<file path="src/rtl/qspi_ram_arbiter.sv">
// Two-port round-robin arbiter that runs QPI PSRAM bursts (command, address, dummy, data).
// Define QSPI_RAM_INIT_EN to send the 0x35 enter-quad command in SPI mode after reset.
module qspi_ram_arbiter #(
    parameter int ADDR_W    = 24,
    parameter int LEN_W     = 8,
    parameter int DUMMY_CYC = 6
) (
    input  logic                clk_in,
    input  logic                rst,
    input  logic [1:0]          req,
    input  logic [1:0]          we,
    input  logic [2*ADDR_W-1:0] addr,
    input  logic [2*LEN_W-1:0]  len,
    input  logic [15:0]         wdata,
    output logic [1:0]          grant,
    output logic                wready,
    output logic [7:0]          rdata,
    output logic                rvalid,
    output logic                done,
    output logic                busy,
    output logic                ram_clk,
    output logic                ram_cs_n,
    output logic [3:0]          ram_io_o,
    output logic [3:0]          ram_io_oe,
    input  logic [3:0]          ram_io_i
);
    localparam logic [2:0] ST_IDLE  = 3'd0;
    localparam logic [2:0] ST_CMD   = 3'd1;
    localparam logic [2:0] ST_ADDR  = 3'd2;
    localparam logic [2:0] ST_DUMMY = 3'd3;
    localparam logic [2:0] ST_DATA  = 3'd4;
    localparam logic [2:0] ST_END   = 3'd5;
`ifdef QSPI_RAM_INIT_EN
    localparam logic [2:0] ST_INIT  = 3'd6;
    localparam logic [7:0] CMD_QPI  = 8'h35;
    localparam logic [2:0] ST_RESET = ST_INIT;
`else
    localparam logic [2:0] ST_RESET = ST_IDLE;
`endif
    localparam logic       RST_BUSY = (ST_RESET != ST_IDLE);
    localparam int         CNT_W    = LEN_W + 1;

    logic [2:0]       state_r;
    logic             ph_r;
    logic [CNT_W-1:0] cnt_r;
    logic [31:0]      sr_r;
    logic             port_r, last_r, we_r;
    logic [LEN_W-1:0] len_r;
    logic [3:0]       wlo_r, rhi_r;
    logic [1:0]       grant_r;
    logic             wready_r, rvalid_r, done_r, busy_r, ram_clk_r, cs_n_r;
    logic [7:0]       rdata_r;
    logic [3:0]       io_o_r, io_oe_r;

    logic              pick_s, we_sel_s;
    logic [ADDR_W-1:0] addr_sel_s;
    logic [23:0]       addr24_s;
    logic [LEN_W-1:0]  len_sel_s;
    logic [7:0]        cmd_s, wbyte_s;
    logic [CNT_W-1:0]  last_s;

    assign grant     = grant_r;
    assign wready    = wready_r;
    assign rdata     = rdata_r;
    assign rvalid    = rvalid_r;
    assign done      = done_r;
    assign busy      = busy_r;
    assign ram_clk   = ram_clk_r;
    assign ram_cs_n  = cs_n_r;
    assign ram_io_o  = io_o_r;
    assign ram_io_oe = io_oe_r;

    // Round-robin winner and selection of its request fields
    always_comb begin
        pick_s = 1'b0;
        if (req == 2'b11) begin
            pick_s = ~last_r;
        end else begin
            pick_s = req[1];
        end
        we_sel_s   = pick_s ? we[1] : we[0];
        addr_sel_s = pick_s ? addr[2*ADDR_W-1:ADDR_W] : addr[ADDR_W-1:0];
        len_sel_s  = pick_s ? len[2*LEN_W-1:LEN_W] : len[LEN_W-1:0];
        addr24_s   = 24'(addr_sel_s);
        cmd_s      = we_sel_s ? 8'h38 : 8'hEB;
        wbyte_s    = port_r ? wdata[15:8] : wdata[7:0];
        last_s     = {len_r, 1'b1};
    end

    // Transaction sequencer: arbitration, two-cycle nibble engine and handshake pulses
    always_ff @(posedge clk_in or posedge rst) begin
        if (rst) begin
            state_r   <= ST_RESET;
            ph_r      <= 1'b0;
            cnt_r     <= '0;
            sr_r      <= 32'h0000_0000;
            port_r    <= 1'b0;
            last_r    <= 1'b1;
            we_r      <= 1'b0;
            len_r     <= '0;
            wlo_r     <= 4'h0;
            rhi_r     <= 4'h0;
            grant_r   <= 2'b00;
            wready_r  <= 1'b0;
            rvalid_r  <= 1'b0;
            done_r    <= 1'b0;
            rdata_r   <= 8'h00;
            busy_r    <= RST_BUSY;
            ram_clk_r <= 1'b0;
            cs_n_r    <= 1'b1;
            io_o_r    <= 4'h0;
            io_oe_r   <= 4'h0;
        end else begin
            wready_r <= 1'b0;
            rvalid_r <= 1'b0;
            done_r   <= 1'b0;
            case (state_r)
                ST_IDLE: begin
                    if (req != 2'b00) begin
                        state_r <= ST_CMD;
                        busy_r  <= 1'b1;
                        grant_r <= pick_s ? 2'b10 : 2'b01;
                        last_r  <= pick_s;
                        port_r  <= pick_s;
                        we_r    <= we_sel_s;
                        len_r   <= len_sel_s;
                        sr_r    <= {cmd_s, addr24_s};
                        io_o_r  <= cmd_s[7:4];
                        io_oe_r <= 4'hF;
                        cs_n_r  <= 1'b0;
                        ph_r    <= 1'b0;
                        cnt_r   <= '0;
                    end else begin
                        busy_r <= 1'b0;
                    end
                end
                ST_END: begin
                    cnt_r <= cnt_r + CNT_W'(1);
                    if (cnt_r[0]) begin
                        state_r <= ST_IDLE;
                        busy_r  <= 1'b0;
                        cnt_r   <= '0;
                    end
                end
                default: begin
`ifdef QSPI_RAM_INIT_EN
                    if (state_r == ST_INIT && cs_n_r) begin
                        cs_n_r  <= 1'b0;
                        io_oe_r <= 4'b0001;
                        io_o_r  <= {3'b000, CMD_QPI[7]};
                        sr_r    <= {CMD_QPI, 24'h000000};
                    end else
`endif
                    if (!ph_r) begin
                        ph_r      <= 1'b1;
                        ram_clk_r <= 1'b1;
                    end else begin
                        // End of a high phase: RAM has clocked this nibble, present the next one
                        ph_r      <= 1'b0;
                        ram_clk_r <= 1'b0;
                        cnt_r     <= cnt_r + CNT_W'(1);
                        case (state_r)
                            ST_CMD: begin
                                sr_r   <= sr_r << 4;
                                io_o_r <= sr_r[27:24];
                                if (cnt_r == CNT_W'(1)) begin
                                    state_r <= ST_ADDR;
                                    cnt_r   <= '0;
                                end
                            end
                            ST_ADDR: begin
                                sr_r   <= sr_r << 4;
                                io_o_r <= sr_r[27:24];
                                if (cnt_r == CNT_W'(5)) begin
                                    cnt_r <= '0;
                                    if (we_r) begin
                                        state_r  <= ST_DATA;
                                        io_o_r   <= wbyte_s[7:4];
                                        wlo_r    <= wbyte_s[3:0];
                                        wready_r <= 1'b1;
                                    end else begin
                                        state_r <= ST_DUMMY;
                                        io_o_r  <= 4'h0;
                                        io_oe_r <= 4'h0;
                                    end
                                end
                            end
                            ST_DUMMY: begin
                                if (cnt_r == CNT_W'(DUMMY_CYC - 1)) begin
                                    state_r <= ST_DATA;
                                    cnt_r   <= '0;
                                end
                            end
                            ST_DATA: begin
                                if (we_r) begin
                                    if (!cnt_r[0]) begin
                                        io_o_r <= wlo_r;
                                    end else if (cnt_r != last_s) begin
                                        io_o_r   <= wbyte_s[7:4];
                                        wlo_r    <= wbyte_s[3:0];
                                        wready_r <= 1'b1;
                                    end
                                end else if (!cnt_r[0]) begin
                                    rhi_r <= ram_io_i;
                                end else begin
                                    rdata_r  <= {rhi_r, ram_io_i};
                                    rvalid_r <= 1'b1;
                                end
                                if (cnt_r == last_s) begin
                                    state_r <= ST_END;
                                    cnt_r   <= '0;
                                    cs_n_r  <= 1'b1;
                                    io_o_r  <= 4'h0;
                                    io_oe_r <= 4'h0;
                                    grant_r <= 2'b00;
                                    done_r  <= 1'b1;
                                end
                            end
`ifdef QSPI_RAM_INIT_EN
                            ST_INIT: begin
                                sr_r   <= sr_r << 1;
                                io_o_r <= {3'b000, sr_r[30]};
                                if (cnt_r == CNT_W'(7)) begin
                                    state_r <= ST_END;
                                    cnt_r   <= '0;
                                    cs_n_r  <= 1'b1;
                                    io_o_r  <= 4'h0;
                                    io_oe_r <= 4'h0;
                                end
                            end
`endif
                            default: begin
                                state_r <= ST_END;
                                cnt_r   <= '0;
                                cs_n_r  <= 1'b1;
                                io_o_r  <= 4'h0;
                                io_oe_r <= 4'h0;
                                grant_r <= 2'b00;
                            end
                        endcase
                    end
                end
            endcase
        end
    end
endmodule

</file>
<file path="config.mk">
export PLATFORM = asap7
export DESIGN_NAME = qspi_ram_arbiter
export DESIGN_NICKNAME = d
export VERILOG_FILES = /design/src/rtl/qspi_ram_arbiter.sv
export SDC_FILE = /design/constraint.sdc
export NUM_CORES = 1
export LEC_CHECK = 0
export BUFFER_PORTS_ARGS = -buffer_cell BUFx2_ASAP7_75t_R
export CORE_MARGIN = 3
export CORE_UTILIZATION = 40
export CORNER = BC
export DETAILED_ROUTE_END_ITERATION = 7
export GPL_ROUTABILITY_DRIVEN = 0
export PLACE_DENSITY_LB_ADDON = 0.25
export RECOVER_POWER = 25
export SETUP_SLACK_MARGIN = 50.0
export SLEW_MARGIN = 25
export SYNTH_ARGS = -nofsm -noshare
export SYNTH_HDL_FRONTEND = slang
export SYNTH_SLANG_ARGS = --single-unit
export TNS_END_PERCENT = 20
</file>
<file path="constraint.sdc">
# times in ps, capacitances in fF
create_clock -name clk_in -period 670 [get_ports clk_in]
set_clock_uncertainty 20 [all_clocks]
set_input_delay 167.5 -clock clk_in [delete_from_list [all_inputs] [get_ports clk_in]]
set_output_delay 167.5 -clock clk_in [all_outputs]
set_load 0.5 [all_outputs]
</file>
==> flow_summary.html, run 1 <==
<table>
<tr><th>Metric</th><th>Value</th></tr>
<tr><th colspan="2">GRT</th></tr>
<tr><td>Total global routing overflow</td><td>0</td></tr>
<tr><td>Vias in the first global route</td><td>around 5,300</td></tr>
<tr><td>First-pass GRT wire length</td><td>roughly 2700 um</td></tr>
<tr><td>Combined global-route utilization of all metal layers</td><td>0.0553</td></tr>
<tr><td>Maximum number of pins on one net before global-route repair</td><td>57</td></tr>
<tr><th colspan="2">Timing</th></tr>
<tr><td>Maximum clock rate</td><td>between 2000 and 3000 MHz</td></tr>
<tr><td>Crit path setup slack, layout</td><td>between 200 and 300 ps</td></tr>
<tr><td>Setup-violating endpoint count in the final report</td><td>0</td></tr>
<tr><td>Fraction of the cycle the final worst path needs</td><td>0.555</td></tr>
<tr><td>Final-report max-slew violation count</td><td>57</td></tr>
<tr><td>Max_slew headroom</td><td>-0.108</td></tr>
<tr><td>Setup repair after global routing missed its margin</td><td>false</td></tr>
<tr><td>Total negative slack</td><td>0 ps</td></tr>
<tr><td>Time the final worst path needs with I/O delays and setup</td><td>372 ps</td></tr>
<tr><td>Worst-margin pin slew</td><td>approximately 350 ps</td></tr>
<tr><td>Number of failing hold endpoints at the final stage</td><td>0</td></tr>
<tr><th colspan="2">Power</th></tr>
<tr><td>P_leak</td><td>around 0.042 uW</td></tr>
<tr><td>Max IR drop VDD</td><td>3.15 mV</td></tr>
<tr><td>PnR Total Power</td><td>1090 uW</td></tr>
<tr><td>Pwr Density</td><td>12,500 mW/mm2</td></tr>
<tr><th colspan="2">Floorplan</th></tr>
<tr><td>Initial Util</td><td>0.410</td></tr>
<tr><td>Top Ports</td><td>114</td></tr>
<tr><td>Area of the core</td><td>179 um2</td></tr>
<tr><td>Chip height</td><td>slightly below 20 um</td></tr>
<tr><td>Row cnt</td><td>49</td></tr>
<tr><td>Die span in x</td><td>about 20 um</td></tr>
<tr><td>Die Footprint</td><td>approximately 380 um2</td></tr>
<tr><th colspan="2">Placement</th></tr>
<tr><td>Cell Count Post-Placement</td><td>just over 800</td></tr>
<tr><td>DP Wirelength</td><td>~1400 um</td></tr>
<tr><td>Pre-CTS setup slack</td><td>250 ps</td></tr>
<tr><td>Buffers on Ports</td><td>113</td></tr>
<tr><th colspan="2">Drt</th></tr>
<tr><td>Number of detailed-routing iterations run before antenna repair</td><td>4</td></tr>
<tr><td>Average routed wire per standard cell</td><td>2.15 um</td></tr>
<tr><td>Via density per instance</td><td>between 6 and 7</td></tr>
<tr><td>Final WL</td><td>approximately 1800 um</td></tr>
<tr><td>Final ANT Viol Nets</td><td>0</td></tr>
<tr><td>Starting DRC count in detailed routing</td><td>around 200</td></tr>
<tr><td>Routed wire length on M3</td><td>slightly above 700 um</td></tr>
<tr><td>DRC violation count after routing</td><td>0</td></tr>
<tr><td>Total number of vias</td><td>between 5,000 and 6,000</td></tr>
<tr><td>Wire length on M2</td><td>679 um</td></tr>
<tr><td>Wire length on M4</td><td>263 um</td></tr>
<tr><th colspan="2">Critical path</th></tr>
<tr><td>Start of the worst register-to-register path</td><td>state_r[2]</td></tr>
<tr><td>Cell family with most CP delay</td><td>compound AO/OA/AOI/OAI gates</td></tr>
<tr><td>Worst Setup Path Type</td><td>in -&gt; reg</td></tr>
<tr><td>Kind of launch point of the worst setup path</td><td>input port</td></tr>
<tr><td>Kind of capture point of the worst setup path</td><td>register</td></tr>
<tr><td>Slack of the worst reg-to-reg path</td><td>around 330 ps</td></tr>
<tr><td>Crit path buf inv count</td><td>2</td></tr>
<tr><td>Endpoint required time on the critical path</td><td>684 ps</td></tr>
<tr><td>Arrival time at the worst endpoint</td><td>386 ps</td></tr>
<tr><td>List of cells traversed by the critical path</td><td>BUFx2, INVx1, OAI21x1, AO21x1, AO32x1, AO221x1, OA21x2</td></tr>
<tr><td>Maximum fanout along the worst path</td><td>42</td></tr>
<tr><td>Slowest-stage cell, CP</td><td>OAI21x1_ASAP7_75t_R</td></tr>
<tr><td>Worst stage delay on the critical path</td><td>between 90 and 100 ps</td></tr>
<tr><td>Worst setup path start</td><td>req[0]</td></tr>
<tr><th colspan="2">Finish</th></tr>
<tr><td>Area growth syn-to-layout</td><td>18.6%</td></tr>
<tr><td># nets final</td><td>slightly above 800</td></tr>
<tr><td>Fin util</td><td>0.486</td></tr>
<tr><td>Antenna diode count</td><td>0</td></tr>
<tr><td>Proportion of layout cells with a drive suffix above 1</td><td>0.391</td></tr>
<tr><td>Post-Layout Cell Count</td><td>between 800 and 900</td></tr>
<tr><th colspan="2">Clock network</th></tr>
<tr><td>CTS tree</td><td>built</td></tr>
<tr><td>Setup fix buffers added after clock tree synthesis</td><td>0</td></tr>
<tr><td>CTS root buf</td><td>BUFx4_ASAP7_75t_R</td></tr>
<tr><td>Cts-stage hold buffer count</td><td>0</td></tr>
<tr><td>Clock buffer count from CTS</td><td>9</td></tr>
<tr><td>Quantity of gates resized following cts</td><td>0</td></tr>
<tr><td># H-tree levels</td><td>3</td></tr>
<tr><td>Clock sink count</td><td>81</td></tr>
<tr><td>Worst skew pair latency</td><td>49 ps</td></tr>
<tr><td>Clock transition at path regs</td><td>approximately 19 ps</td></tr>
<tr><td>Clock buffer depth</td><td>2</td></tr>
<tr><th colspan="2">Logic synthesis</th></tr>
<tr><td>Mean Syn Cell Area</td><td>approximately 0.13 um2</td></tr>
<tr><td>Post-synth top flop</td><td>DFFASRHQNx1_ASAP7_75t_R</td></tr>
<tr><td>Yosys synthesis warning count</td><td>1</td></tr>
<tr><td>Sequential fraction of the synthesis area</td><td>0.419</td></tr>
<tr><td>Synthesized area</td><td>around 73 um2</td></tr>
<tr><td>Number of storage elements in the synthesis netlist</td><td>81</td></tr>
<tr><td>Async set-or-reset flop fraction in the synthesized netlist</td><td>1.00</td></tr>
<tr><td>Unique cell type count in the Yosys netlist</td><td>42</td></tr>
<tr><td>Post-Synthesis Cells</td><td>between 500 and 600</td></tr>
<tr><th colspan="2">Worst hold path</th></tr>
<tr><td>Min-delay src</td><td>grant[1]</td></tr>
<tr><td>Path class of the lowest-slack min-delay path</td><td>reg -&gt; reg</td></tr>
<tr><th colspan="2">Job</th></tr>
<tr><td>Reported max-cap violation count</td><td>1</td></tr>
<tr><th colspan="2">Status</th></tr>
<tr><td>Failing checks</td><td>capacitance limit, slew limit</td></tr>
<tr><td>Run status</td><td>finished, violations left</td></tr>
</table>
-- routing by layer --
metal / track usage / share of wire / vias to the layer above
M7: 0 / 0 / -
M4: 0.0375 / 0.15 / 69
M2: 0.122 / 0.39 / 2979
M6: 0 / 0 / 0
M3: 0.0908 / 0.40 / 360
M5: 0.0249 / 0.063 / 4
M1: - / - / 2123
-- cell usage after synthesis (4+ instances only) --
cell	number	area (um2)
OA21x2_ASAP7_75t_R	29	2.96
AO32x1_ASAP7_75t_R	6	0.700
NOR2x1_ASAP7_75t_R	8	0.700
OA211x2_ASAP7_75t_R	37	4.32
OAI21x1_ASAP7_75t_R	7	0.816
AO21x1_ASAP7_75t_R	58	5.07
AOI21x1_ASAP7_75t_R	17	1.98
OR4x1_ASAP7_75t_R	5	0.510
DFFASRHQNx1_ASAP7_75t_R	81	30.7
AND3x1_ASAP7_75t_R	17	1.49
OR3x1_ASAP7_75t_R	15	1.31
BUFx2_ASAP7_75t_R	24	1.75
AO221x1_ASAP7_75t_R	6	0.875
BUFx6f_ASAP7_75t_R	7	1.02
OR2x2_ASAP7_75t_R	10	0.875
INVx1_ASAP7_75t_R	77	3.37
AO21x2_ASAP7_75t_R	12	1.22
NAND2x1_ASAP7_75t_R	42	3.67
AND2x2_ASAP7_75t_R	44	3.85
OAI22x1_ASAP7_75t_R	4	0.583
-- stage by stage --
stage / hold slack, ps / cell area (um2)
floorplan: 16.9 / 76.8
global placement: 18.3 / 85.0
detailed placement: 19.1 / 85.0
CTS: 19.4 / 86.9
global route: 20.1 / 86.9
finish: 19.1 / 86.9
-- flip-flops by register name, indices dropped and copies added (netlist names) --
name / flops
we_r: 1
cnt_r: 9
rvalid: 1
ph_r: 1
busy: 1
grant: 2
done: 1
len_r: 8
ram_clk: 1
rhi_r: 4
ram_io_o: 4
wready: 1
state_r: 3
last_r: 1
ram_cs_n: 1
ram_io_oe: 1
rdata: 8
wlo_r: 4
port_r: 1
sr_r: 28
-- area by class of cell --
type,count,area [um2]
Sequential cell,81,30.7
Tie cell,81,3.54
Clock buffer,11,1.22
Clock inverter,5,0.656
Tap cell,98,2.86
Multi-Input combinational cell,349,35.9
Timing Repair Buffer,115,8.41
Fill cell,981,91.7
Inverter,81,3.63
-- worst paths after layout --
check                      cells past startpoint     endpoint
max                                            7  ram_io_o[0]
max reg2reg                                    5      sr_r[5]
max in group asynchronous                      3     rhi_r[1]
min reg2reg                                    1     grant[1]
min                                            1     grant[1]
min in group asynchronous                      2     sr_r[26]
-- logic make-up (layout without fill, tap and decap cells) --
kind of cell    count (synthesis)  count (layout)  share of synthesized area
xor+xnor                        6               6                     0.0131
other cells                     1              81                   0.000597
buf+inv                       115             212                     0.0911
compound gates                187             187                      0.279
flops                          81              81                      0.419
simple gates                  156             156                      0.198
-- cell usage in the layout, fill, tap and decap left out, types with 4 or more instances in the layout --
cell | synthesis | layout
OA21x2_ASAP7_75t_R | 29 | 29
AO221x1_ASAP7_75t_R | 6 | 6
OR2x2_ASAP7_75t_R | 10 | 10
OAI21x1_ASAP7_75t_R | 7 | 7
TIEHIx1_ASAP7_75t_R | 1 | 81
DFFASRHQNx1_ASAP7_75t_R | 81 | 81
OR3x1_ASAP7_75t_R | 15 | 15
AO21x2_ASAP7_75t_R | 12 | 12
OAI22x1_ASAP7_75t_R | 4 | 4
AND3x1_ASAP7_75t_R | 17 | 17
NOR2x1_ASAP7_75t_R | 8 | 8
AO21x1_ASAP7_75t_R | 58 | 58
AOI21x1_ASAP7_75t_R | 17 | 17
INVx1_ASAP7_75t_R | 77 | 77
AO32x1_ASAP7_75t_R | 6 | 6
NAND2x1_ASAP7_75t_R | 42 | 42
OR4x1_ASAP7_75t_R | 5 | 5
BUFx2_ASAP7_75t_R | 24 | 114
AND2x2_ASAP7_75t_R | 44 | 44
OA211x2_ASAP7_75t_R | 37 | 37
BUFx4_ASAP7_75t_R | 1 | 9
-- power breakdown --
group          leakage (uW)  total, uW  switching, uW  internal [uW]
clock               0.00130        117           67.7           49.0
combinational        0.0320        603            295            308
sequential          0.00915        371           81.2            290
total                0.0424       1090            444            646
Note: power is estimated with default switching activity, not from simulation.
==> run 2: changes to the inputs <==
==> constraint.sdc (replaced) <==
# times in ps, capacitances in fF
create_clock -name clk_in -period 390 [get_ports clk_in]
set_clock_uncertainty 20 [all_clocks]
set_input_delay 97.5 -clock clk_in [delete_from_list [all_inputs] [get_ports clk_in]]
set_output_delay 97.5 -clock clk_in [all_outputs]
set_load 0.5 [all_outputs]
==> run 2 against run 1 <==
Effect of this change: the flow now finishes without violations; register-to-register slack worse by 260 ps; global-route usage about the same; critical path depth down 1; critical path type is now reg -> reg; largest cell class unchanged; final area up 0.49%; first-iteration DRC count down 36%; largest power group unchanged.
==> flow_summary.html, run 2 (synthesis results as in run 1) <==
<table>
<tr><th>Metric</th><th>Value</th></tr>
<tr><th colspan="2">Clock network</th></tr>
<tr><td>Setup fix buffers added after clock tree synthesis</td><td>0 (unchanged)</td></tr>
<tr><td>Clock sink count</td><td>81 (unchanged)</td></tr>
<tr><td>CTS root buf</td><td>BUFx4_ASAP7_75t_R</td></tr>
<tr><td>Cts-stage hold buffer count</td><td>0 (unchanged)</td></tr>
<tr><td>Clock transition at path regs</td><td>18 ps (about the same)</td></tr>
<tr><td># H-tree levels</td><td>3 (unchanged)</td></tr>
<tr><td>Quantity of gates resized following cts</td><td>0 (unchanged)</td></tr>
<tr><td>Clock buffer depth</td><td>2 (unchanged)</td></tr>
<tr><td>CTS tree</td><td>built</td></tr>
<tr><td>Worst skew pair latency</td><td>48 ps (about the same)</td></tr>
<tr><td>Clock buffer count from CTS</td><td>9 (unchanged)</td></tr>
<tr><th colspan="2">Finish</th></tr>
<tr><td>Fill cell total of the finished layout</td><td>966 (-1.5%)</td></tr>
<tr><td>Commonest non-fill, non-tap cells in the layout</td><td>BUFx2_ASAP7_75t_R, DFFASRHQNx1_ASAP7_75t_R, TIEHIx1_ASAP7_75t_R</td></tr>
<tr><td>Most common cell after layout, fill and taps aside</td><td>BUFx2_ASAP7_75t_R</td></tr>
<tr><td>Area taken by multi-input logic gates</td><td>35.9 um2 (unchanged)</td></tr>
<tr><td>FF/Latch Area</td><td>30.7 um2 (unchanged)</td></tr>
<tr><td>Area growth syn-to-layout</td><td>19.1%</td></tr>
<tr><td>Registers with the most flip-flops</td><td>sr_r: 28 flops, cnt_r: 9 flops</td></tr>
<tr><td>Biggest register</td><td>sr_r</td></tr>
<tr><td>Antenna diode count</td><td>0 (unchanged)</td></tr>
<tr><td># nets final</td><td>814 (+0.74%)</td></tr>
<tr><td>Proportion of layout cells with a drive suffix above 1</td><td>0.396 (+0.00418)</td></tr>
<tr><td>Final design area excluding fillers</td><td>87.3 um2 (+0.49%)</td></tr>
<tr><td>Flip-flop count of the largest register after layout</td><td>28 (unchanged)</td></tr>
<tr><th colspan="2">Timing</th></tr>
<tr><td>Setup repair after global routing missed its margin</td><td>false</td></tr>
<tr><td>Setup-violating endpoint count in the final report</td><td>0 (unchanged)</td></tr>
<tr><td>Fraction of the cycle the final worst path needs</td><td>0.827</td></tr>
<tr><td>Total negative slack</td><td>0 ps (unchanged)</td></tr>
<tr><td>Max_slew headroom</td><td>0.243 (+0.351)</td></tr>
<tr><td>Maximum clock rate</td><td>about 3100 MHz</td></tr>
<tr><td>Worst-margin pin slew</td><td>242 ps (-112 ps)</td></tr>
<tr><td>Number of failing hold endpoints at the final stage</td><td>0 (unchanged)</td></tr>
<tr><td>Time the final worst path needs with I/O delays and setup</td><td>approximately 320 ps</td></tr>
<tr><td>Final-report max-slew violation count</td><td>0 (-100%)</td></tr>
<tr><th colspan="2">GRT</th></tr>
<tr><td>First-pass GRT wire length</td><td>2690 um (-1.5%)</td></tr>
<tr><td>Maximum number of pins on one net before global-route repair</td><td>48 (-16%)</td></tr>
<tr><td>Vias in the first global route</td><td>5,086 (-3.2%)</td></tr>
<tr><td>Total global routing overflow</td><td>0 (unchanged)</td></tr>
<tr><td>Combined global-route utilization of all metal layers</td><td>0.0549 (-0.000466)</td></tr>
<tr><th colspan="2">Placement</th></tr>
<tr><td>Buffers on Ports</td><td>113 (unchanged)</td></tr>
<tr><td>DP Wirelength</td><td>1410 um (+2.1%)</td></tr>
<tr><td>Cell area reported after detailed placement</td><td>85.6 um2 (+0.69%)</td></tr>
<tr><th colspan="2">Floorplan</th></tr>
<tr><td>Die span in x</td><td>19.5 um (unchanged)</td></tr>
<tr><td>Initial Util</td><td>0.410 (unchanged)</td></tr>
<tr><td>Area of the core</td><td>179 um2 (unchanged)</td></tr>
<tr><td>Row cnt</td><td>49 (unchanged)</td></tr>
<tr><td>Chip height</td><td>19.5 um (unchanged)</td></tr>
<tr><td>Top Ports</td><td>114 (unchanged)</td></tr>
<tr><td>Die Footprint</td><td>382 um2 (unchanged)</td></tr>
<tr><th colspan="2">Worst hold path</th></tr>
<tr><td>Min-delay src</td><td>sr_r[26]</td></tr>
<tr><td>Path class of the lowest-slack min-delay path</td><td>reg -&gt; reg</td></tr>
<tr><th colspan="2">Critical path</th></tr>
<tr><td>Worst Setup Path Type</td><td>reg -&gt; reg</td></tr>
<tr><td>Worst setup path start</td><td>state_r[1]</td></tr>
<tr><td>Cell family with most CP delay</td><td>simple AND/OR/NAND/NOR gates</td></tr>
<tr><td>Worst stage delay on the critical path</td><td>83 ps (-12 ps)</td></tr>
<tr><td>Slowest-stage cell, CP</td><td>DFFASRHQNx1_ASAP7_75t_R</td></tr>
<tr><td>Endpoint required time on the critical path</td><td>405 ps (-279 ps)</td></tr>
<tr><td>List of cells traversed by the critical path</td><td>AND3x2, NAND2x1, NAND3x1, OR3x1, BUFx3, AO21x1</td></tr>
<tr><td>Maximum fanout along the worst path</td><td>20 (-52%)</td></tr>
<tr><td>Arrival time at the worst endpoint</td><td>338 ps (-49 ps)</td></tr>
<tr><td>Start of the worst register-to-register path</td><td>state_r[1]</td></tr>
<tr><td>Kind of capture point of the worst setup path</td><td>register</td></tr>
<tr><td>Crit path buf inv count</td><td>1 (-1)</td></tr>
<tr><td>Kind of launch point of the worst setup path</td><td>register</td></tr>
<tr><th colspan="2">Drt</th></tr>
<tr><td>Starting DRC count in detailed routing</td><td>130 (-36%)</td></tr>
<tr><td>Total number of vias</td><td>5,575 (+0.72%)</td></tr>
<tr><td>Number of detailed-routing iterations run before antenna repair</td><td>4 (unchanged)</td></tr>
<tr><td>DRC violation count after routing</td><td>0 (unchanged)</td></tr>
<tr><td>Final ANT Viol Nets</td><td>0 (unchanged)</td></tr>
<tr><td>Final WL</td><td>1760 um (about the same)</td></tr>
<tr><td>Via density per instance</td><td>6.75 (+0.11%)</td></tr>
<tr><td>Average routed wire per standard cell</td><td>2.13 um (-0.55%)</td></tr>
<tr><th colspan="2">Power</th></tr>
<tr><td>Combinational fraction of design power</td><td>0.561 (+0.008)</td></tr>
<tr><td>Power share of the clock group</td><td>0.111 (+0.004)</td></tr>
<tr><td>Net switching power of the design</td><td>762 uW (+72%)</td></tr>
<tr><td>Max IR drop VDD</td><td>3.90 mV (+24%)</td></tr>
<tr><td>Share of power burned in registers</td><td>0.328 (-0.012)</td></tr>
<tr><td>Switching share of power</td><td>0.403 (-0.00436)</td></tr>
<tr><td>Pwr Density</td><td>21,700 mW/mm2 (+73%)</td></tr>
<tr><td>P_leak</td><td>0.0430 uW (+1.4%)</td></tr>
<tr><td>Pint</td><td>1130 uW (+75%)</td></tr>
<tr><th colspan="2">Job</th></tr>
<tr><td>Reported max-cap violation count</td><td>0 (-1)</td></tr>
<tr><th colspan="2">Status</th></tr>
<tr><td>Run status</td><td>complete, no violations</td></tr>
</table>
-- run 2: stage by stage --
step / setup WS, ps / utilization / hold WS (ps) / cells / power [uW]
3_3_place_gp: 76.0 / 0.479 / 18.8 / 811 / 1680
2_1_floorplan: 58.7 / - / 16.9 / 626 / 1570
5_1_grt: 60.8 / 0.489 / 20.1 / 826 / 1960
6_report: 67.6 / 0.489 / 18.4 / 826 / 1890
3_5_place_dp: 72.6 / 0.479 / 18.6 / 811 / 1690
4_1_cts: 70.9 / 0.489 / 18.7 / 826 / 1890
-- run 2: final timing paths --
path                            depth (start not counted)  slack (ps)     endpoint
worst max-delay path                                    6          68     sr_r[22]
worst min-delay path                                    1          18     sr_r[26]
worst max register to register                          6          68     sr_r[22]
worst min register to register                          1          18     sr_r[26]
max in group asynchronous                               3         165  ram_io_o[0]
min in group asynchronous                               2          87     rdata[2]
-- run 2: final cells by class --
type	instances	area share
clock buffers	12	0.0167
clock inverters	3	0.00317
inverters	81	0.0416
multi-input cells	349	0.411
flip-flops and latches	81	0.352
well taps	98	0.0327
tie cells	81	0.0406
repair buffers	121	0.103
-- run 2: per-layer routing --
metal | vias up | part of all wire | global-route usage | routed length [um]
M7 | - | 0 | 0 | 0
M5 | 0 | 0.061 | 0.0263 | 107
M4 | 77 | 0.13 | 0.0322 | 238
M2 | 3032 | 0.39 | 0.122 | 690
M1 | 2134 | - | - | -
M3 | 332 | 0.41 | 0.0915 | 726
M6 | 0 | 0 | 0 | 0
-- run 2: power groups by stage --
| stage | logic [uW] | clock network (uW) | registers [uW] |
|---|---|---|---|
| floorplan | 977 | 0 | 598 |
| global placement | 1050 | 0 | 628 |
| detailed placement | 1060 | 0 | 629 |
| CTS | 1060 | 211 | 622 |
| global route | 1110 | 221 | 630 |
| finish | 1060 | 210 | 622 |
-- run 2: worst register-to-register path, delay by kind of cell, from the launching register on --
kind                   cells  stage delay (ps)
buffers and inverters      1               35
DFF                        1               83
AOI/OAI and AO/OA          1               18
and+or+nand+nor            4              156
==> run 3: changes to the inputs <==
--- a/config.mk
+++ b/config.mk
@@ -5,6 +5,7 @@
 export SDC_FILE = /design/constraint.sdc
 export NUM_CORES = 1
 export LEC_CHECK = 0
+export ABC_AREA = 1
 export BUFFER_PORTS_ARGS = -buffer_cell BUFx2_ASAP7_75t_R
 export CORE_MARGIN = 3
 export CORE_UTILIZATION = 40
==> constraint.sdc (replaced) <==
# times in ps, capacitances in fF
create_clock -name clk_in -period 287 [get_ports clk_in]
set_clock_uncertainty 20 [all_clocks]
set_input_delay 71.75 -clock clk_in [delete_from_list [all_inputs] [get_ports clk_in]]
set_output_delay 71.75 -clock clk_in [all_outputs]
set_load 0.5 [all_outputs]
==> run 3 against run 2 <==
Effect of this change: register-to-register slack got worse by 20 ps; global-route usage increased by 0.19 points; wire length grew 5.2%; cell count rose by 4.1%.
==> flow_summary.html, run 3 <==
<table>
<tr><th>Metric</th><th>Value</th></tr>
<tr><th colspan="2">Floorplan</th></tr>
<tr><td>Die span in x</td><td>19.7 um (+0.68%)</td></tr>
<tr><td>Die Footprint</td><td>387 um2 (+1.4%)</td></tr>
<tr><td>Area of the core</td><td>180 um2 (+0.80%)</td></tr>
<tr><td>Top Ports</td><td>114 (unchanged)</td></tr>
<tr><td>Initial Util</td><td>0.415 (+0.00476)</td></tr>
<tr><td>Chip height</td><td>19.7 um (+0.68%)</td></tr>
<tr><td>Row cnt</td><td>49 (unchanged)</td></tr>
<tr><th colspan="2">Finish</th></tr>
<tr><td>Antenna diode count</td><td>0 (unchanged)</td></tr>
<tr><td>Area growth syn-to-layout</td><td>24.6%</td></tr>
<tr><td>Registers with the most flip-flops</td><td>sr_r: 28 flops, cnt_r: 9 flops</td></tr>
<tr><td>Biggest register</td><td>sr_r</td></tr>
<tr><td>Proportion of layout cells with a drive suffix above 1</td><td>0.358 (-0.0373)</td></tr>
<tr><td>Most common cell after layout, fill and taps aside</td><td>BUFx2_ASAP7_75t_R</td></tr>
<tr><td>Commonest non-fill, non-tap cells in the layout</td><td>BUFx2_ASAP7_75t_R, DFFASRHQNx1_ASAP7_75t_R, TIEHIx1_ASAP7_75t_R</td></tr>
<tr><td>Flip-flop count of the largest register after layout</td><td>28 (unchanged)</td></tr>
<tr><td># nets final</td><td>847 (+4.1%)</td></tr>
<tr><th colspan="2">Critical path</th></tr>
<tr><td>Slack of the worst reg-to-reg path</td><td>47 ps (-20 ps)</td></tr>
<tr><td>Maximum fanout along the worst path</td><td>18 (-10%)</td></tr>
<tr><td>Endpoint required time on the critical path</td><td>303 ps (-102 ps)</td></tr>
<tr><td>Kind of launch point of the worst setup path</td><td>register</td></tr>
<tr><td>Worst Setup Path Type</td><td>reg -&gt; reg</td></tr>
<tr><td>Arrival time at the worst endpoint</td><td>255 ps (-82 ps)</td></tr>
<tr><td>Number of cells on the worst reg-to-reg path</td><td>9 (+3)</td></tr>
<tr><td>Start of the worst register-to-register path</td><td>state_r[0]</td></tr>
<tr><td>End of the worst register-to-register path</td><td>sr_r[18]</td></tr>
<tr><td>Kind of capture point of the worst setup path</td><td>register</td></tr>
<tr><th colspan="2">GRT</th></tr>
<tr><td>First-pass GRT wire length</td><td>2790 um (+3.4%)</td></tr>
<tr><td>Maximum number of pins on one net before global-route repair</td><td>38 (-21%)</td></tr>
<tr><td>Total global routing overflow</td><td>0 (unchanged)</td></tr>
<tr><td>Combined global-route utilization of all metal layers</td><td>0.0567 (+0.00186)</td></tr>
<tr><td>Vias in the first global route</td><td>5,177 (+1.8%)</td></tr>
<tr><th colspan="2">Logic synthesis</th></tr>
<tr><td>Synth cell count leaders</td><td>NOR2x1_ASAP7_75t_R, DFFASRHQNx1_ASAP7_75t_R, INVx1_ASAP7_75t_R, AO21x1_ASAP7_75t_R, NAND2x1_ASAP7_75t_R</td></tr>
<tr><td>Post-synth top flop</td><td>DFFASRHQNx1_ASAP7_75t_R</td></tr>
<tr><td>Mean Syn Cell Area</td><td>0.137 um2 (+2.3%)</td></tr>
<tr><td>Yosys synthesis warning count</td><td>1 (unchanged)</td></tr>
<tr><td>Synthesized area</td><td>74.7 um2 (+2.0%)</td></tr>
<tr><td>Unique cell type count in the Yosys netlist</td><td>38 (-9.5%)</td></tr>
<tr><td>Synth area leader</td><td>DFFASRHQNx1_ASAP7_75t_R</td></tr>
<tr><td>Sequential fraction of the synthesis area</td><td>0.411 (-0.00809)</td></tr>
<tr><td>Post-Synthesis Cells</td><td>544 (-0.37%)</td></tr>
<tr><td>Cell with the most instances after synthesis</td><td>NOR2x1_ASAP7_75t_R</td></tr>
<tr><td>Async set-or-reset flop fraction in the synthesized netlist</td><td>1.00 (unchanged)</td></tr>
<tr><td>Most area-consuming cells after synthesis</td><td>DFFASRHQNx1_ASAP7_75t_R, NOR2x1_ASAP7_75t_R, AO21x1_ASAP7_75t_R, NAND2x1_ASAP7_75t_R, OAI21x1_ASAP7_75t_R</td></tr>
<tr><td>Area share of the largest cell type after synthesis</td><td>0.411 (-0.00809)</td></tr>
<tr><td>Number of storage elements in the synthesis netlist</td><td>81 (unchanged)</td></tr>
<tr><th colspan="2">Drt</th></tr>
<tr><td>Starting DRC count in detailed routing</td><td>143 (+10%)</td></tr>
<tr><td>Total number of vias</td><td>5,606 (+0.56%)</td></tr>
<tr><td>Average routed wire per standard cell</td><td>2.16 um (+1.1%)</td></tr>
<tr><td>DRC violation count after routing</td><td>0 (unchanged)</td></tr>
<tr><td>Final WL</td><td>1860 um (+5.2%)</td></tr>
<tr><td>Via density per instance</td><td>6.52 (-3.4%)</td></tr>
<tr><td>Final ANT Viol Nets</td><td>0 (unchanged)</td></tr>
<tr><td>Number of detailed-routing iterations run before antenna repair</td><td>4 (unchanged)</td></tr>
<tr><th colspan="2">Timing</th></tr>
<tr><td>Setup-violating endpoint count in the final report</td><td>0 (unchanged)</td></tr>
<tr><td>Fraction of the cycle the final worst path needs</td><td>0.835 (+0.00784)</td></tr>
<tr><td>Number of failing hold endpoints at the final stage</td><td>0 (unchanged)</td></tr>
<tr><td>Crit path setup slack, layout</td><td>47.5 ps (-20.1 ps)</td></tr>
<tr><td>Max_slew headroom</td><td>0.290 (+0.0474)</td></tr>
<tr><td>Final-report max-slew violation count</td><td>0 (unchanged)</td></tr>
<tr><td>Maximum clock rate</td><td>4180 MHz (+35%)</td></tr>
<tr><td>Setup repair after global routing missed its margin</td><td>true</td></tr>
<tr><td>Time the final worst path needs with I/O delays and setup</td><td>240 ps (-82.9 ps)</td></tr>
<tr><td>Worst-margin pin slew</td><td>227 ps (-15.2 ps)</td></tr>
<tr><td>Total negative slack</td><td>0 ps (unchanged)</td></tr>
<tr><th colspan="2">Power</th></tr>
<tr><td>P_leak</td><td>0.0545 uW (+27%)</td></tr>
<tr><td>Max IR drop VDD</td><td>3.02 mV (-23%)</td></tr>
<tr><td>Pwr Density</td><td>7320 mW/mm2 (-66%)</td></tr>
<tr><th colspan="2">Clock network</th></tr>
<tr><td># H-tree levels</td><td>3 (unchanged)</td></tr>
<tr><td>CTS tree</td><td>built</td></tr>
<tr><td>Clock sink count</td><td>81 (unchanged)</td></tr>
<tr><td>Worst skew pair latency</td><td>49 ps (about the same)</td></tr>
<tr><td>CTS root buf</td><td>BUFx4_ASAP7_75t_R</td></tr>
<tr><td>Clock buffer count from CTS</td><td>9 (unchanged)</td></tr>
<tr><td>Clock transition at path regs</td><td>20 ps (+2 ps)</td></tr>
<tr><td>Cts-stage hold buffer count</td><td>0 (unchanged)</td></tr>
<tr><td>Clock buffer depth</td><td>2 (unchanged)</td></tr>
<tr><th colspan="2">Worst hold path</th></tr>
<tr><td>Hold depth</td><td>2 (+1)</td></tr>
<tr><td>Min-delay src</td><td>ram_io_i[2]</td></tr>
<tr><td>Worst hold endpoint</td><td>rdata[2]</td></tr>
<tr><td>Path class of the lowest-slack min-delay path</td><td>in -&gt; reg</td></tr>
<tr><th colspan="2">Placement</th></tr>
<tr><td>Pre-CTS setup slack</td><td>27.2 ps (-45.4 ps)</td></tr>
<tr><td>DP Wirelength</td><td>1440 um (+2.3%)</td></tr>
<tr><td>Buffers on Ports</td><td>113 (unchanged)</td></tr>
<tr><th colspan="2">Status</th></tr>
<tr><td>Run status</td><td>complete, no violations</td></tr>
<tr><th colspan="2">Job</th></tr>
<tr><td>Reported max-cap violation count</td><td>0 (unchanged)</td></tr>
</table>
## run 3: cell types whose count changed after synthesis, moves of 9 or more
cell	previous run	this run
NOR2x1_ASAP7_75t_R	8	84
OA211x2_ASAP7_75t_R	37	0
AND2x2_ASAP7_75t_R	44	17
OAI21x1_ASAP7_75t_R	7	27
INVx1_ASAP7_75t_R	77	62
OA21x2_ASAP7_75t_R	29	14
AO221x1_ASAP7_75t_R	6	20
OR3x1_ASAP7_75t_R	15	1
BUFx2_ASAP7_75t_R	24	15
NAND2x1_ASAP7_75t_R	42	51
## run 3: what timing repair did
action	CTS	global route
resized for setup	6	19
setup buffers	15	7
gates cloned	1	2
pin swaps	4	10
endpoints found under the setup margin	66	51
## run 3: worst max-delay path by stage
stage | cells after the start | slack, ps | startpoint | to
global placement | 6 | 30 | state_r[2] | rdata[0]
detailed placement | 6 | 27 | state_r[2] | rdata[0]
global route | 10 | 42 | state_r[0] | wlo_r[2]
finish | 9 | 47 | state_r[0] | sr_r[18]
CTS | 9 | 44 | cnt_r[1] | wlo_r[2]
floorplan | 10 | 47 | state_r[2] | sr_r[20]
## run 3: power by group
part | total, uW | switching [uW] | internal [uW] | leakage, uW
Combinational | 91.7 | 47.1 | 44.6 | 0.0441
Sequential | 285 | 5.24 | 280 | 0.00884
Clock | 305 | 158 | 147 | 0.00157
## run 3: critical path, cell delays in order, from the launching register on
cell	delay [ps]
DFFASRHQNx1_ASAP7_75t_R	58
AND2x4_ASAP7_75t_R	23
NAND2x2_ASAP7_75t_R	14
NAND2x2_ASAP7_75t_R	10
AND3x4_ASAP7_75t_R	25
INVx3_ASAP7_75t_R	8
NOR2x2_ASAP7_75t_R	14
BUFx8_ASAP7_75t_R	28
NOR2x2_ASAP7_75t_R	8
AO21x2_ASAP7_75t_R	12
## run 3: per-layer routing
layer,share of wire,wire [um],track usage,vias up
M7,0,0,0,-
M6,0,0,0,0
M5,0.059,109,0.0257,0
M4,0.16,289,0.0386,69
M3,0.42,772,0.0959,332
M2,0.37,682,0.121,3084
M1,-,-,-,2121
## run 3: metrics by stage
step	instances	utilization	hold WS, ps	area, um2	total power, uW
final	860	0.517	16.0	93.1	682
after global placement	819	0.487	19.1	87.7	385
after global routing	860	0.517	11.7	93.1	703
after detailed placement	819	0.487	19.5	87.7	386
after floorplan	624	-	18.2	78.2	349
after CTS	851	0.507	13.5	91.3	686
## run 3: layout make-up
| type | instances | area, um2 |
|---|---|---|
| tie | 81 | 3.54 |
| multi-input combinational | 362 | 38.5 |
| clock buffer | 12 | 1.56 |
| tap | 98 | 2.86 |
| sequential | 81 | 30.7 |
| timing repair buffer | 153 | 12.3 |
| clock inverter | 4 | 0.365 |
| fill | 990 | 86.9 |
| inverter | 69 | 3.21 |
## run 3: cells by family after synthesis
| group | count (synthesis) | share of synthesized area |
|---|---|---|
| AO/OA/AOI/OAI | 157 | 0.227 |
| XOR/XNOR | 13 | 0.0279 |
| AND/OR/NAND/NOR | 191 | 0.247 |
| buffers and inverters | 101 | 0.0868 |
| other | 1 | 0.000585 |
| flip-flops | 81 | 0.411 |
